===== src/rtl/bg_line_renderer.sv =====
// bg_line_renderer: tile-based background scanline renderer with VRAM fetch FSM and pixel stream.
// Optional window layer enabled by defining BG_LINE_RENDERER_WINDOW_EN.
module bg_line_renderer #(
  parameter int LINE_WIDTH = 160,
  parameter int VRAM_AW    = 13
) (
  input  logic               clk,
  input  logic               reset,
  input  logic               drawline,
  input  logic [7:0]         line,
  input  logic [7:0]         scroll_x,
  input  logic [7:0]         scroll_y,
  input  logic               map_sel,
  input  logic               tile_sel,
  input  logic [7:0]         palette,
  output logic               vram_rd,
  output logic [VRAM_AW-1:0] vram_addr,
  input  logic [7:0]         vram_data,
  input  logic               win_en,
  input  logic [7:0]         win_x,
  input  logic [7:0]         win_y,
  input  logic               win_map_sel,
  output logic               pix_valid,
  output logic [7:0]         pix_x,
  output logic [1:0]         pix_shade,
  output logic               render_complete
);
  typedef enum logic [2:0] {IDLE, MAP, LO, HI, LOAD, PUSH, DONE} state_t;
  state_t r_st, w_nx;
  logic [7:0] r_row, r_pal, r_idx, r_lo, r_hi, r_cnt;
  logic [4:0] r_col;
  logic [2:0] r_c, r_fine;
  logic r_msel, r_tsel, r_first;
  logic w_acc, w_disc, w_win, w_last;
  logic [7:0] w_tidx;
  logic [12:0] w_tile, w_a;
  logic [1:0] w_pi;
`ifdef BG_LINE_RENDERER_WINDOW_EN
  logic r_win_ok, r_in_win, r_wmsel;
  logic [7:0] r_trig, r_line, r_wy;
  assign w_win = r_st == PUSH && r_win_ok && !r_in_win && r_cnt == r_trig;
`else
  logic w_unused;
  assign w_unused = ^{win_en, win_x, win_y, win_map_sel};
  assign w_win = 1'b0;
`endif
  assign w_acc = drawline && (r_st == IDLE || r_st == DONE);
  assign w_disc = r_first && r_c < r_fine;
  assign w_last = !w_disc && r_cnt == 8'(LINE_WIDTH - 1);
  assign w_tidx = r_st == LO ? vram_data : r_idx;
  // Low-byte address of the current tile row; the high byte is the next odd address
  assign w_tile = r_tsel ? {1'b0, w_tidx, r_row[2:0], 1'b0}
                         : 13'h1000 + {w_tidx[7], w_tidx, r_row[2:0], 1'b0};
  assign w_pi = {r_hi[3'd7 - r_c], r_lo[3'd7 - r_c]};
  assign vram_addr = VRAM_AW'(w_a);
  assign render_complete = r_st == DONE;
  always_comb begin
    w_nx = r_st;
    vram_rd = 1'b0;
    w_a = 13'd0;
    case (r_st)
      IDLE, DONE: w_nx = w_acc ? MAP : r_st;
      MAP: begin
        vram_rd = 1'b1;
        w_a = {2'b11, r_msel, r_row[7:3], r_col};
        w_nx = LO;
      end
      LO: begin
        vram_rd = 1'b1;
        w_a = w_tile;
        w_nx = HI;
      end
      HI: begin
        vram_rd = 1'b1;
        w_a = w_tile | 13'd1;
        w_nx = LOAD;
      end
      LOAD: w_nx = PUSH;
      PUSH: w_nx = w_win ? MAP : w_last ? DONE : r_c == 3'd7 ? MAP : PUSH;
      default: w_nx = IDLE;
    endcase
  end
  always_ff @(posedge clk) begin
    if (reset) begin
      r_st <= IDLE;
      pix_valid <= 1'b0;
      pix_x <= 8'd0;
      pix_shade <= 2'd0;
      r_cnt <= 8'd0;
      r_c <= 3'd0;
`ifdef BG_LINE_RENDERER_WINDOW_EN
      r_in_win <= 1'b0;
      r_win_ok <= 1'b0;
`endif
    end else begin
      r_st <= w_nx;
      pix_valid <= 1'b0;
      if (w_acc) begin
        r_row <= line + scroll_y;
        r_col <= scroll_x[7:3];
        r_fine <= scroll_x[2:0];
        r_msel <= map_sel;
        r_tsel <= tile_sel;
        r_pal <= palette;
        r_first <= 1'b1;
        r_cnt <= 8'd0;
`ifdef BG_LINE_RENDERER_WINDOW_EN
        r_in_win <= 1'b0;
        r_win_ok <= win_en && line >= win_y && {1'b0, win_x} <= 9'(LINE_WIDTH + 6);
        r_trig <= win_x < 8'd7 ? 8'd0 : win_x - 8'd7;
        r_line <= line;
        r_wy <= win_y;
        r_wmsel <= win_map_sel;
`endif
      end
      if (r_st == LO) r_idx <= vram_data;
      if (r_st == HI) r_lo <= vram_data;
      if (r_st == LOAD) begin
        r_hi <= vram_data;
        r_c <= 3'd0;
      end
      if (r_st == PUSH) begin
        r_c <= r_c + 3'd1;
        if (r_c == 3'd7) begin
          r_col <= r_col + 5'd1;
          r_first <= 1'b0;
        end
        if (w_win) begin
`ifdef BG_LINE_RENDERER_WINDOW_EN
          r_in_win <= 1'b1;
          r_col <= 5'd0;
          r_row <= r_line - r_wy;
          r_msel <= r_wmsel;
          r_first <= 1'b0;
`endif
        end else if (!w_disc) begin
          pix_valid <= 1'b1;
          pix_x <= r_cnt;
          pix_shade <= r_pal[{w_pi, 1'b0} +: 2];
          r_cnt <= r_cnt + 8'd1;
        end
      end
    end
  end
endmodule


===== config.mk =====
export PLATFORM = asap7
export DESIGN_NAME = bg_line_renderer
export DESIGN_NICKNAME = d
export VERILOG_FILES = /design/src/rtl/bg_line_renderer.sv
export SDC_FILE = /design/constraint.sdc
export NUM_CORES = 1
export LEC_CHECK = 0
export BUFFER_PORTS_ARGS = -buffer_cell BUFx3_ASAP7_75t_R
export CAP_MARGIN = 20
export CELL_PAD_IN_SITES_DETAIL_PLACEMENT = 0
export CELL_PAD_IN_SITES_GLOBAL_PLACEMENT = 1
export CORE_MARGIN = 0.75
export CORE_UTILIZATION = 44
export CORNER = BC
export CTS_CLUSTER_DIAMETER = 10
export DETAILED_ROUTE_END_ITERATION = 10
export MAX_ROUTING_LAYER = M5
export PLACE_DENSITY = 0.83
export SLEW_MARGIN = 15
export SYNTH_ARGS = -nofsm -noshare
export SYNTH_HDL_FRONTEND = slang
export SYNTH_SLANG_ARGS = --single-unit

===== constraint.sdc =====
# times in ps, capacitances in fF
create_clock -name clk -period 235 [get_ports clk]
set_input_delay 11.75 -clock clk [delete_from_list [all_inputs] [get_ports clk]]
set_output_delay 11.75 -clock clk [all_outputs]
set_load 2 [all_outputs]

Word level (Yosys, flattened, before mapping)
Cells that the tools add are included.
- logic and storage cells: 75
- register bits: 76
- input port bits: 63
- output and inout port bits: 26
- reductions and logical operators: 14
- shift-type cells: 1
- mux-type cells: 24
- order comparisons: 2
- bitwise operators: 3
- eq/ne operators: 9
- $add $sub $neg: 6
- operators by type and width (cell ; count):
    13-bit one-hot mux with 3 select lines ; 1
    8-bit 2-to-1 mux ; 4
    3-bit one-hot mux with 6 select lines ; 1
    3-bit 2-to-1 mux ; 5
    5-bit 2-to-1 mux ; 3
    13-bit adder, first input constant ; 1
    13-bit 2-to-1 mux ; 1
    3-bit == test, second input constant ; 4
    8-bit by 1-bit adder with 8-bit output, second input constant ; 1
    8-bit adder ; 1
    8-bit == test, second input constant ; 1
    2-bit AND reduction ; 4
    8-bit by 4-bit indexed part select with 2-bit output ; 1
    1-bit 2-to-1 mux ; 7
    1-bit binary-select mux with 3-bit select ; 2
    3-bit by 2-bit == test with 1-bit output, second input constant ; 2
    5-bit by 1-bit adder with 5-bit output, second input constant ; 1
    3-bit by 4-bit less-than comparator with 1-bit output, second input constant ; 1
    2-bit OR reduction ; 2
    3-bit by 1-bit adder with 3-bit output, second input constant ; 1
    3-bit by 1-bit == test with 1-bit output, second input constant ; 1
    1-bit logical AND ; 3
    3-bit logical NOT ; 1
    3-bit less-than comparator ; 1
    other kinds (7) ; 9

Logic depth before layout (Yosys ltp)
Gate-level depths: netlist of the first run.
- word-level depth: 6
- mapped depth: 10
- mapped depth without buffers: 10

Worst setup path after synthesis of the first run
OpenSTA, ideal clock, no wires.
- path kind: input -> register
- from: input port line[0]
- to: register r_row[7]
- library setup time: 15.0 ps
- stages on the path: 10
- data arrival time: 184.5 ps
- data required time: 220.0 ps
- setup slack: 35.5 ps
- cell sequence: AND2x2 -> FAx1 -> INVx1 -> FAx1 -> INVx1 -> MAJx2 -> AO221x1 -> OA211x2 -> XNOR2x2 -> AO21x2
- word-level cells in the longest chain between the ends: 1
- ends and longest elaborated chain (item ; line ; text):
    start, declared ; 10 ; input logic [7:0] line,
    8-bit adder ; 99 ; r_row <= line + scroll_y;
    end signal, assigned ; 99 ;
    end, declared ; 30 ; logic [7:0] r_row, r_pal, r_idx, r_lo, r_hi, r_cnt;
No other way between the ends.
A chain may end at the register's enable or synchronous reset.

Worst setup path after layout of the first run
- from: register r_st[1]
- to: output port vram_addr[6]
- word-level cells in the longest chain between the ends: 5
- elaborated cells between the ends (all ways): 7
- those cells by class: 1 x add/sub; 3 x eq/ne; 3 x mux
- ends and longest elaborated chain (item ; line ; text):
    start, declared ; 29 ; state_t r_st, w_nx;
    start signal, assigned ; 96 ; r_st <= w_nx;
    3-bit by 2-bit == test with 1-bit output ; 50, 61 ;
    8-bit 2-to-1 mux ; n/a ;
    13-bit adder ; 53 ; : 13'h1000 + {w_tidx[7], w_tidx, r_row[2:0], 1'b0};
    13-bit 2-to-1 mux ; 52 ; assign w_tile = r_tsel ? {1'b0, w_tidx, r_row[2:0], 1'b0}
    13-bit one-hot mux with 3 select lines * ; 61 ; case (r_st)
    end, declared ; 17 ; output logic [VRAM_AW-1:0] vram_addr,
Mark *: on every way between the ends. The rest lies on a longest branch, timed or not.

==> key figures, run 1 <==
Synth
  • Yosys reg bits: 76
  • Syn Inst Count: 457
  • Post-synthesis sequential area ratio: 0.3753
  • Syn Area/Cell: 0.1292 µm²
  • Yosys Warn Count: 1
  • Cell Area, Synth: 59.05 µm²
  • Synthesized net count: 522
  • Post-synthesis cell type count: 42

Floorplanning
  • Std cell rows: 42
  • Boundary pin count: 89
  • DIE AREA: 171.2 µm²
  • Floorplan Core Area: 131.0 µm²
  • Starting Density: 0.4506
  • Die width: 13.08 µm
  • Die Span Y: 13.08 µm

GRT
  • Vias in the first global route: 4296
  • Largest net degree at the start of global routing: 35
  • Grt ovf: 0
  • Gr usage total: 0.1112
  • Global-route wire length before repair: 1871 µm

STA
  • Slew HR: 0.6812
  • Slew Viols, Final: 0
  • Fin Setup TNS: 0 ps
  • RSZ-0062 raised after global routing: false
  • Final Hold Vio Count: 0
  • Max Clk Rate: 4.428 GHz
  • Min Tclk post-route: 225.9 ps
  • Worst clock skew: 2.944 ps
  • Tcrit/Tclk final: 0.9611
  • Worst setup margin: 9.142 ps
  • Setup violations, final: 0
  • Worst-Margin Slew: 102.0 ps
  • Final hold slack: 2.417 ps

Flow run
  • Maxcap violations: 0

Cells and area
  • Diodes inserted: 0
  • Nets: 666
  • Final Util: 0.5707
  • Share of cells above drive strength 1: 0.4835
  • Layout area overhead: 26.64%

Setup path
  • Crit path DAT: 214 ps
  • Crit Path Max Fanout: 14
  • Crit start category: flip-flop
  • Crit path kind: flip-flop to primary output
  • Setup crit end kind: primary output
  • Critical Path RT: 223 ps

Hold path
  • Tightest Hold Check Type: primary input to flip-flop

Pwr
  • Maximum vdd ir drop: 0.006472 V
  • Leakage: 48.67 nW
  • PwrDens: 24080 nW/µm²
  • Tot Pwr: 1.800 mW

Clock tree
  • CTS HTree Levels: 3
  • Worst-path clk slew: 19 ps
  • Post-CTS setup buffer count: 0
  • Clock Tree Buf Depth: 2
  • CTS buffer count: 9
  • CTS sink cnt: 76
  • Clock Tree Root: BUFx4
  • CTS tree: built
  • Clock insertion delay at the later pin of the skew report: 47 ps

Place
  • GP Congestion: 0.5648
  • Worst slack, placed: 14.44 ps
  • # port buffers: 70
  • Dpl hpwl: 793.2 µm

Routing
  • Routed Antenna Nets: 0
  • DRC: 0
  • Total wire length: 1121 µm
  • Vias: 4393
  • DR pass1 iterations: 3
  • Drt initial violations: 112
  • Via density: 6.367
  • WL/cell: 1.625 µm

Outcome
  • Outcome: completed
-- synth_stat cells (all sizes together) --
| cell | count | area [µm²] |
|---|---|---|
| AND5 | 1 | 0.1166 |
| AOI211 | 2 | 0.3499 |
| FA | 2 | 0.4082 |
| NOR2 | 33 | 2.887 |
| MAJ | 4 | 0.5249 |
| AND4 | 2 | 0.2041 |
| NAND2 | 56 | 4.957 |
| OAI21 | 8 | 0.9331 |
| AOI22 | 1 | 0.1458 |
| DFFHQN | 76 | 22.16 |
| AND3 | 8 | 0.8165 |
| OR5 | 1 | 0.1166 |
| OAI22 | 3 | 0.4374 |
| OA211 | 21 | 2.449 |
| OR4 | 4 | 0.4082 |
| AO32 | 12 | 1.400 |
| BUF | 27 | 2.566 |
| OA31 | 1 | 0.2187 |
| XOR2 | 1 | 0.1604 |
| AND2 | 19 | 1.720 |
| AOI221 | 2 | 0.4082 |
| AO221 | 3 | 0.4374 |
| INV | 44 | 2.041 |
| OR2 | 3 | 0.2624 |
| AO21 | 43 | 3.937 |
| OR3 | 15 | 1.312 |
| AO22 | 5 | 0.6561 |
| OA22 | 1 | 0.1458 |
| OA21 | 37 | 3.776 |
| AOI21 | 10 | 1.166 |
| XNOR2 | 12 | 1.925 |
-- cells in the final DEF (no fill, tap or decap), types with 2 or more instances in the layout --
master and n:
BUFx3 84, DFFHQNx1 76, BUFx2 74, NAND2x1 55
INVx1 41, OA21x2 37, NOR2x1 33, AO21x1 31
OA211x2 21, AND2x2 18, OR3x1 15, AO32x1 12
XNOR2x2 12, AO21x2 12, AOI21x1 10, BUFx4 9
OAI21x1 8, AND3x1 7, AO22x1 5, OR4x1 4
MAJx2 4, OAI22x1 3, OR2x2 3, AO221x1 3
BUFx24 3, INVx5 2, AOI221x1 2, AOI211x1 2
FAx1 2, BUFx4f 2, BUFx6f 2
-- routing by layer --
| layer | track usage | wire length, µm | vias up |
|---|---|---|---|
| M1 | - | - | 1849 |
| M2 | 0.1904 | 476 | 2320 |
| M3 | 0.1673 | 526 | 182 |
| M4 | 0.02478 | 72 | 42 |
| M5 | 0.03564 | 45 | 0 |
| M6 | - | 0 | 0 |
| M7 | - | 0 | - |
-- through the flow --
stage	cells	area (µm²)
global route	690	74.78
finish	690	74.78
floorplan	457	59.05
global placement	600	66.57
detailed placement	600	66.57
CTS	686	74.47
-- final cells by class --
type | instances | area [µm²]
Sequential cell | 76 | 22.16
Fill cell | 724 | 56.26
Multi-Input combinational cell | 310 | 32.29
Clock buffer | 15 | 2.697
Timing Repair Buffer | 160 | 13.03
Inverter | 44 | 2.041
Tap cell | 84 | 2.449
Clock inverter | 1 | 0.1021
-- cells by family (layout without fill, tap and decap cells) --
logic type,count (synthesis),in the layout,share of synthesized area
AOI/OAI and AO/OA,149,149,0.2788
xor gates and xnor gates,13,13,0.03531
adders and majority gates,6,6,0.01580
buffers and inverters,71,220,0.07802
DFF,76,76,0.3753
and+or+nand+nor,142,142,0.2168
-- power by group --
group	total (mW)	internal, mW	leakage, nW	switching, mW
registers	0.789	0.687	11.7	0.102
logic	0.516	0.319	34.4	0.197
clock network	0.496	0.313	2.54	0.183
-- critical path: stages (launching register included) --
cell and delay, ps:
DFFHQNx1 45, INVx1 12, BUFx3 25, AND2x2 27, AO32x1 26, AND2x2 14
BUFx3 13
-- sequential cells by signal, summed over array words and instances (netlist names), 2 cells and up --
signal,count
r_c,3
r_col,5
pix_shade,2
r_st,3
r_pal,8
r_row,8
r_hi,8
pix_x,8
r_cnt,8
r_fine,3
r_idx,8
r_lo,8
-- what timing repair did --
action                                 CTS  global route
resized for setup                        0             1
hold buffers                            70             4
endpoints found under the hold margin   55             4
setup endpoints to repair                0             7
-- worst paths after layout --
kind | from | endpoint | slack (ps) | cells past startpoint
setup reg to reg | r_st[2]$_SDFFE_PP0P_ | r_pal[5]$_DFFE_PP_ | 10 | 7
setup / recovery | r_st[1]$_SDFFE_PP0P_ | vram_addr[6] | 9 | 6
hold / removal | vram_data[4] | r_lo[4]$_DFFE_PP_ | 2 | 4
hold reg to reg | r_fine[2]$_DFFE_PP_ | r_fine[2]$_DFFE_PP_ | 39 | 1
Power figures use the tool's default switching activity.
==> run 2, diff against run 1 <==
--- a/config.mk
+++ b/config.mk
@@ -15,7 +15,7 @@
 export CTS_CLUSTER_DIAMETER = 10
 export DETAILED_ROUTE_END_ITERATION = 10
 export MAX_ROUTING_LAYER = M5
-export PLACE_DENSITY = 0.83
+export PLACE_DENSITY = 0.93
 export SLEW_MARGIN = 15
 export SYNTH_ARGS = -nofsm -noshare
 export SYNTH_HDL_FRONTEND = slang
==> run 2 against run 1 <==
Effect of this change:
- die area unchanged
- sequential share of layout area down 0.11 points
- first-iteration DRC count is 7.1% lower
- sequential power is essentially flat
- cell count grew 0.14%
- total power up 3.2%
- global-route usage rose by 0.37 points
- critical endpoint is now vram_addr[12]
- largest cell class unchanged
- largest power group unchanged
==> key figures, run 2 (same netlist as run 1, synthesis figures left out) <==
Setup path
  • Crit Path Max Fanout: 11
  • Setup crit end kind: primary output
  • Reg2reg end: r_pal[1]$_DFFE_PP_
  • Critical path's slowest cell: DFFHQNx1
  • Crit start category: flip-flop
  • Most common cell on crit path: BUFx3
  • Worst reg2reg path depth: 7
  • CP startpoint: r_st[0]$_SDFFE_PP0P_
  • Worst-path cell chain: INVx2 -> BUFx3 -> AO32x1 -> AND2x2 -> BUFx3
  • Critical Path RT: 223 ps
  • Crit path DAT: 215 ps
  • CP max stage delay: 64 ps
  • Crit path kind: flip-flop to primary output
  • Reg2reg start: r_st[2]$_SDFFE_PP0P_
  • Register-to-register setup slack: 10 ps
  • CP Capture Point: vram_addr[12]

Floorplanning
  • Boundary pin count: 89
  • Die Span Y: 13.08 µm
  • Die width: 13.08 µm
  • Starting Density: 0.4506
  • Std cell rows: 42
  • Floorplan Core Area: 131.0 µm²
  • DIE AREA: 171.2 µm²

Place
  • # port buffers: 70
  • DP Area: 66.19 µm²
  • Dpl hpwl: 795.5 µm
  • GP Congestion: 0.5786

Cells and area
  • Share of cells above drive strength 1: 0.4860
  • Nets: 667
  • Finished layout cell area: 75.16 µm²
  • Layout area overhead: 27.28%
  • Final Util: 0.5735
  • Most common cell after layout, fill and taps aside: BUFx3
  • Diodes inserted: 0
  • Most frequent cells in the layout: BUFx3 (83), BUFx2 (77), DFFHQNx1 (74), NAND2x1 (55), INVx1 (41)

Clock tree
  • CTS tree: built
  • Clock insertion delay at the later pin of the skew report: 48 ps
  • Clock Tree Buf Depth: 2
  • CTS buffer count: 9
  • Worst-path clk slew: 20 ps
  • CTS sink cnt: 76
  • Clock Tree Root: BUFx4
  • CTS HTree Levels: 3

STA
  • Worst-Margin Slew: 115.2 ps
  • Final Hold Vio Count: 0
  • Slew Viols, Final: 0
  • Max Clk Rate: 4.420 GHz
  • Tcrit/Tclk final: 0.9628
  • Worst clock skew: 3.122 ps
  • Min Tclk post-route: 226.3 ps
  • Setup violations, final: 0
  • Slew HR: 0.6399
  • Fin Setup TNS: 0 ps
  • RSZ-0062 raised after global routing: false

GRT
  • Global-route wire length before repair: 1944 µm
  • Gr usage total: 0.1150
  • Largest net degree at the start of global routing: 35
  • Vias in the first global route: 4433
  • Grt ovf: 0

Flow run
  • Maxcap violations: 0

Routing
  • Routed Antenna Nets: 0
  • Drt initial violations: 104
  • DR pass1 iterations: 3
  • Vias: 4427
  • Routed wire length on M3: 559 µm
  • WL/cell: 1.660 µm
  • M4 WL: 94 µm
  • Via density: 6.407
  • DRC: 0
  • Total wire length: 1147 µm
  • WL M2: 453 µm

Pwr
  • Sw Share: 0.2682
  • Leakage: 48.89 nW
  • Net Switching: 0.4982 mW
  • Sequential share of power: 0.426
  • PwrDens: 24710 nW/µm²
  • Comb pwr share: 0.279
  • Maximum vdd ir drop: 0.007007 V
  • Internal power: 1.359 mW
  • Clk pwr share: 0.295

Hold path
  • Tightest Hold Check Type: primary input to flip-flop

Outcome
  • Outcome: completed
==> run 2: worst min path at each step <==
stage | start | slack [ps] | cells after the start | end
floorplan | scroll_x[0] | 15 | 2 | r_fine[0]$_DFFE_PP_
global placement | palette[3] | 27 | 2 | r_pal[3]$_DFFE_PP_
detailed placement | palette[3] | 27 | 2 | r_pal[3]$_DFFE_PP_
CTS | vram_data[2] | 0.3 | 4 | r_lo[2]$_DFFE_PP_
global route | vram_data[4] | 0.9 | 4 | r_lo[4]$_DFFE_PP_
finish | vram_data[4] | 2 | 4 | r_lo[4]$_DFFE_PP_
==> run 2: stage by stage <==
stage | worst slack, ps | total power, mW | hold slack [ps] | cells
after global routing | 2.364 | 1.911 | 0.8657 | 691
after global placement | 14.35 | 1.276 | 26.59 | 597
after CTS | 1.088 | 1.859 | 0.3477 | 688
after floorplan | 35.50 | 1.202 | 14.67 | 457
final | 8.745 | 1.857 | 2.180 | 691
after detailed placement | 8.712 | 1.283 | 26.64 | 597
==> run 2: layout make-up <==
cell class	count	area, µm²
fillers	688	55.89
multi-input cells	310	32.37
flip-flops and latches	76	22.19
repair buffers	161	12.99
clock buffers	14	2.901
well taps	84	2.449
inverters	44	2.041
clock inverters	2	0.2187
==> run 2: power by group through the flow <==
stage	clock [mW]	combinational [mW]	sequential [mW]
after floorplan	0	0.406	0.796
after global placement	0	0.467	0.809
after detailed placement	0	0.473	0.811
after CTS	0.553	0.514	0.792
after global routing	0.568	0.544	0.799
final	0.548	0.517	0.791
==> run 2: critical path: cells and delay by family (launching register included) <==
family / cells / cell delay [ps]
simple gates: 1 / 14
buf+inv: 3 / 62
compound gates: 1 / 25
flops: 1 / 64
==> run 2: what timing repair did <==
action | in CTS | in global routing
hold endpoints to repair | 54 | 2
endpoints found under the setup margin | 8 | 17
setup buffers | 0 | 1
gates resized for setup | 2 | 3
hold buffers | 75 | 2
==> run 2: layer usage <==
metal,share of wire,track usage
M7,0,-
M4,0.082,0.03598
M2,0.39,0.1887
M5,0.035,0.02535
M6,0,-
M3,0.49,0.1803
==> run 3, diff against run 2 <==
==> constraint.sdc (replaced) <==
# times in ps, capacitances in fF
create_clock -name clk -period 210 [get_ports clk]
set_input_delay 10.5 -clock clk [delete_from_list [all_inputs] [get_ports clk]]
set_output_delay 10.5 -clock clk [all_outputs]
set_load 2 [all_outputs]
==> run 3 against run 2 <==
Effect of this change:
- die area stayed put
- clock-buffer cell count is 1 lower
- clock power is 12% lower
- setup slack worse by 3.3 ps
- hold slack worse by 0.28 ps
- highest routed layer unchanged
- core utilization is 0.89 points higher
- combinational power is 15% higher
- flip-flop and latch count stayed put
- total power is 5.5% higher
- first-iteration DRC count is 7.7% higher
- largest power group unchanged
==> key figures, run 3 (same netlist as run 1, synthesis figures left out) <==
Cells and area
  • Share of cells above drive strength 1: 0.5024
  • Final Util: 0.5824
  • Nets: 683
  • Most common cell after layout, fill and taps aside: BUFx3
  • Diodes inserted: 0
  • Filler cells: 670
  • Layout area overhead: 29.26%
  • Most frequent cells in the layout: BUFx3 (98), BUFx2 (74), DFFHQNx1 (74), NAND2x1 (54), INVx1 (40)

Routing
  • Routed Antenna Nets: 0
  • Routed wire length on M3: 588 µm
  • Via density: 6.440
  • Drt initial violations: 112
  • Vias: 4553
  • WL M2: 472 µm
  • WL/cell: 1.672 µm
  • M4 WL: 88 µm
  • DRC: 0
  • DR pass1 iterations: 4
  • Total wire length: 1182 µm

Floorplanning
  • Boundary pin count: 89
  • Starting Density: 0.4506
  • Die Span Y: 13.08 µm
  • Floorplan Core Area: 131.0 µm²
  • Die width: 13.08 µm
  • Std cell rows: 42
  • DIE AREA: 171.2 µm²

Setup path
  • Setup crit end kind: primary output
  • Crit Path Max Fanout: 9
  • CP startpoint: r_st[1]$_SDFFE_PP0P_
  • Reg2reg start: r_st[2]$_SDFFE_PP0P_
  • Crit path DAT: 194 ps
  • Crit path kind: flip-flop to primary output
  • Critical Path RT: 200 ps
  • Crit start category: flip-flop

GRT
  • Vias in the first global route: 4390
  • Global-route wire length before repair: 1945 µm
  • Largest net degree at the start of global routing: 35
  • Grt ovf: 0
  • Gr usage total: 0.1151

STA
  • Worst setup margin: 5.487 ps
  • RSZ-0062 raised after global routing: true
  • Final hold slack: 1.900 ps
  • Tcrit/Tclk final: 0.9739
  • Slew Viols, Final: 0
  • Final Hold Vio Count: 0
  • Min Tclk post-route: 204.5 ps
  • Worst clock skew: 2.995 ps
  • Setup violations, final: 0
  • Worst-Margin Slew: 96.31 ps
  • Slew HR: 0.6990
  • Max Clk Rate: 4.890 GHz

Pwr
  • Sw Share: 0.2793
  • Comb pwr share: 0.303
  • Internal power: 1.412 mW
  • Clk pwr share: 0.245
  • Leakage: 50.74 nW
  • Sequential share of power: 0.452
  • Maximum vdd ir drop: 0.006586 V
  • PwrDens: 25670 nW/µm²
  • Net Switching: 0.5472 mW

Outcome
  • Outcome: completed

Hold path
  • Hold path startpoint: vram_data[4]
  • Tightest Hold Check Type: primary input to flip-flop

Clock tree
  • Clock Tree Buf Depth: 2
  • Worst-path clk slew: 20 ps
  • Clock insertion delay at the later pin of the skew report: 48 ps
  • Clock Tree Root: BUFx4
  • CTS sink cnt: 76
  • CTS HTree Levels: 3
  • CTS tree: built
  • CTS buffer count: 9

Place
  • Dpl hpwl: 819.5 µm
  • GP Congestion: 0.5810
  • Worst slack, placed: -4.139 ps
  • # port buffers: 70

Flow run
  • Maxcap violations: 0
run 3: changes by cell type in the layout (fill, tap and decap cells not counted), moves of 2 or more:
cell    previous run  this run
BUFx2             77        74
BUFx24             4         2
BUFx3             83        98
BUFx6f             0         4
INVx3              0         2
run 3: stage by stage:
stage | instance area, µm² | total power, mW | TNS, ps | instances
floorplan | 59.05 | 1.345 | 0 | 457
global placement | 67.45 | 1.436 | -1.824 | 610
detailed placement | 67.45 | 1.445 | -4.139 | 610
CTS | 75.33 | 1.952 | 0 | 699
global route | 76.33 | 2.017 | -1.404 | 707
finish | 76.33 | 1.959 | 0 | 707
run 3: cell type report:
cell class	instances	area, µm²	share of cell area
clock buffers	13	2.100	0.02751
clock inverters	3	0.2479	0.003247
inverters	44	2.056	0.02693
multi-input cells	310	32.43	0.4248
flip-flops and latches	76	22.19	0.2907
well taps	84	2.449	0.03209
repair buffers	177	14.86	0.1947
run 3: power by group through the flow:
stage | logic (mW) | registers (mW) | clock network [mW]
after CTS | 0.583 | 0.885 | 0.484
after global routing | 0.621 | 0.893 | 0.503
after floorplan | 0.454 | 0.891 | 0
final | 0.594 | 0.885 | 0.480
after global placement | 0.533 | 0.903 | 0
after detailed placement | 0.540 | 0.905 | 0
run 3: layer usage:
layer / share of wire / global-route usage
M2: 0.40 / 0.1947
M3: 0.50 / 0.1827
M4: 0.074 / 0.03074
M5: 0.027 / 0.02134
M6: 0 / -
M7: 0 / -
run 3: repair_timing:
action,CTS,global route
hold endpoints to repair,50,0
gates resized for setup,6,6
setup buffers,1,6
gates cloned,0,2
endpoints found under the setup margin,11,19
hold buffers,72,0
run 3: worst paths after layout:
| check | endpoint | slack, ps | depth (start not counted) |
|---|---|---|---|
| min | r_hi[4]$_DFFE_PP_ | 2 | 4 |
| max | vram_addr[12] | 5 | 6 |
| max reg2reg | r_col[1]$_DFFE_PN_ | 7 | 6 |
| min reg2reg | r_fine[0]$_DFFE_PP_ | 39 | 1 |
run 3: critical path, cell delays in order, from the launching register on:
cell      delay (ps)
DFFHQNx1          42
BUFx3             22
BUFx12f           16
AO21x1            16
AO32x1            21
AND2x2            14
BUFx3             13
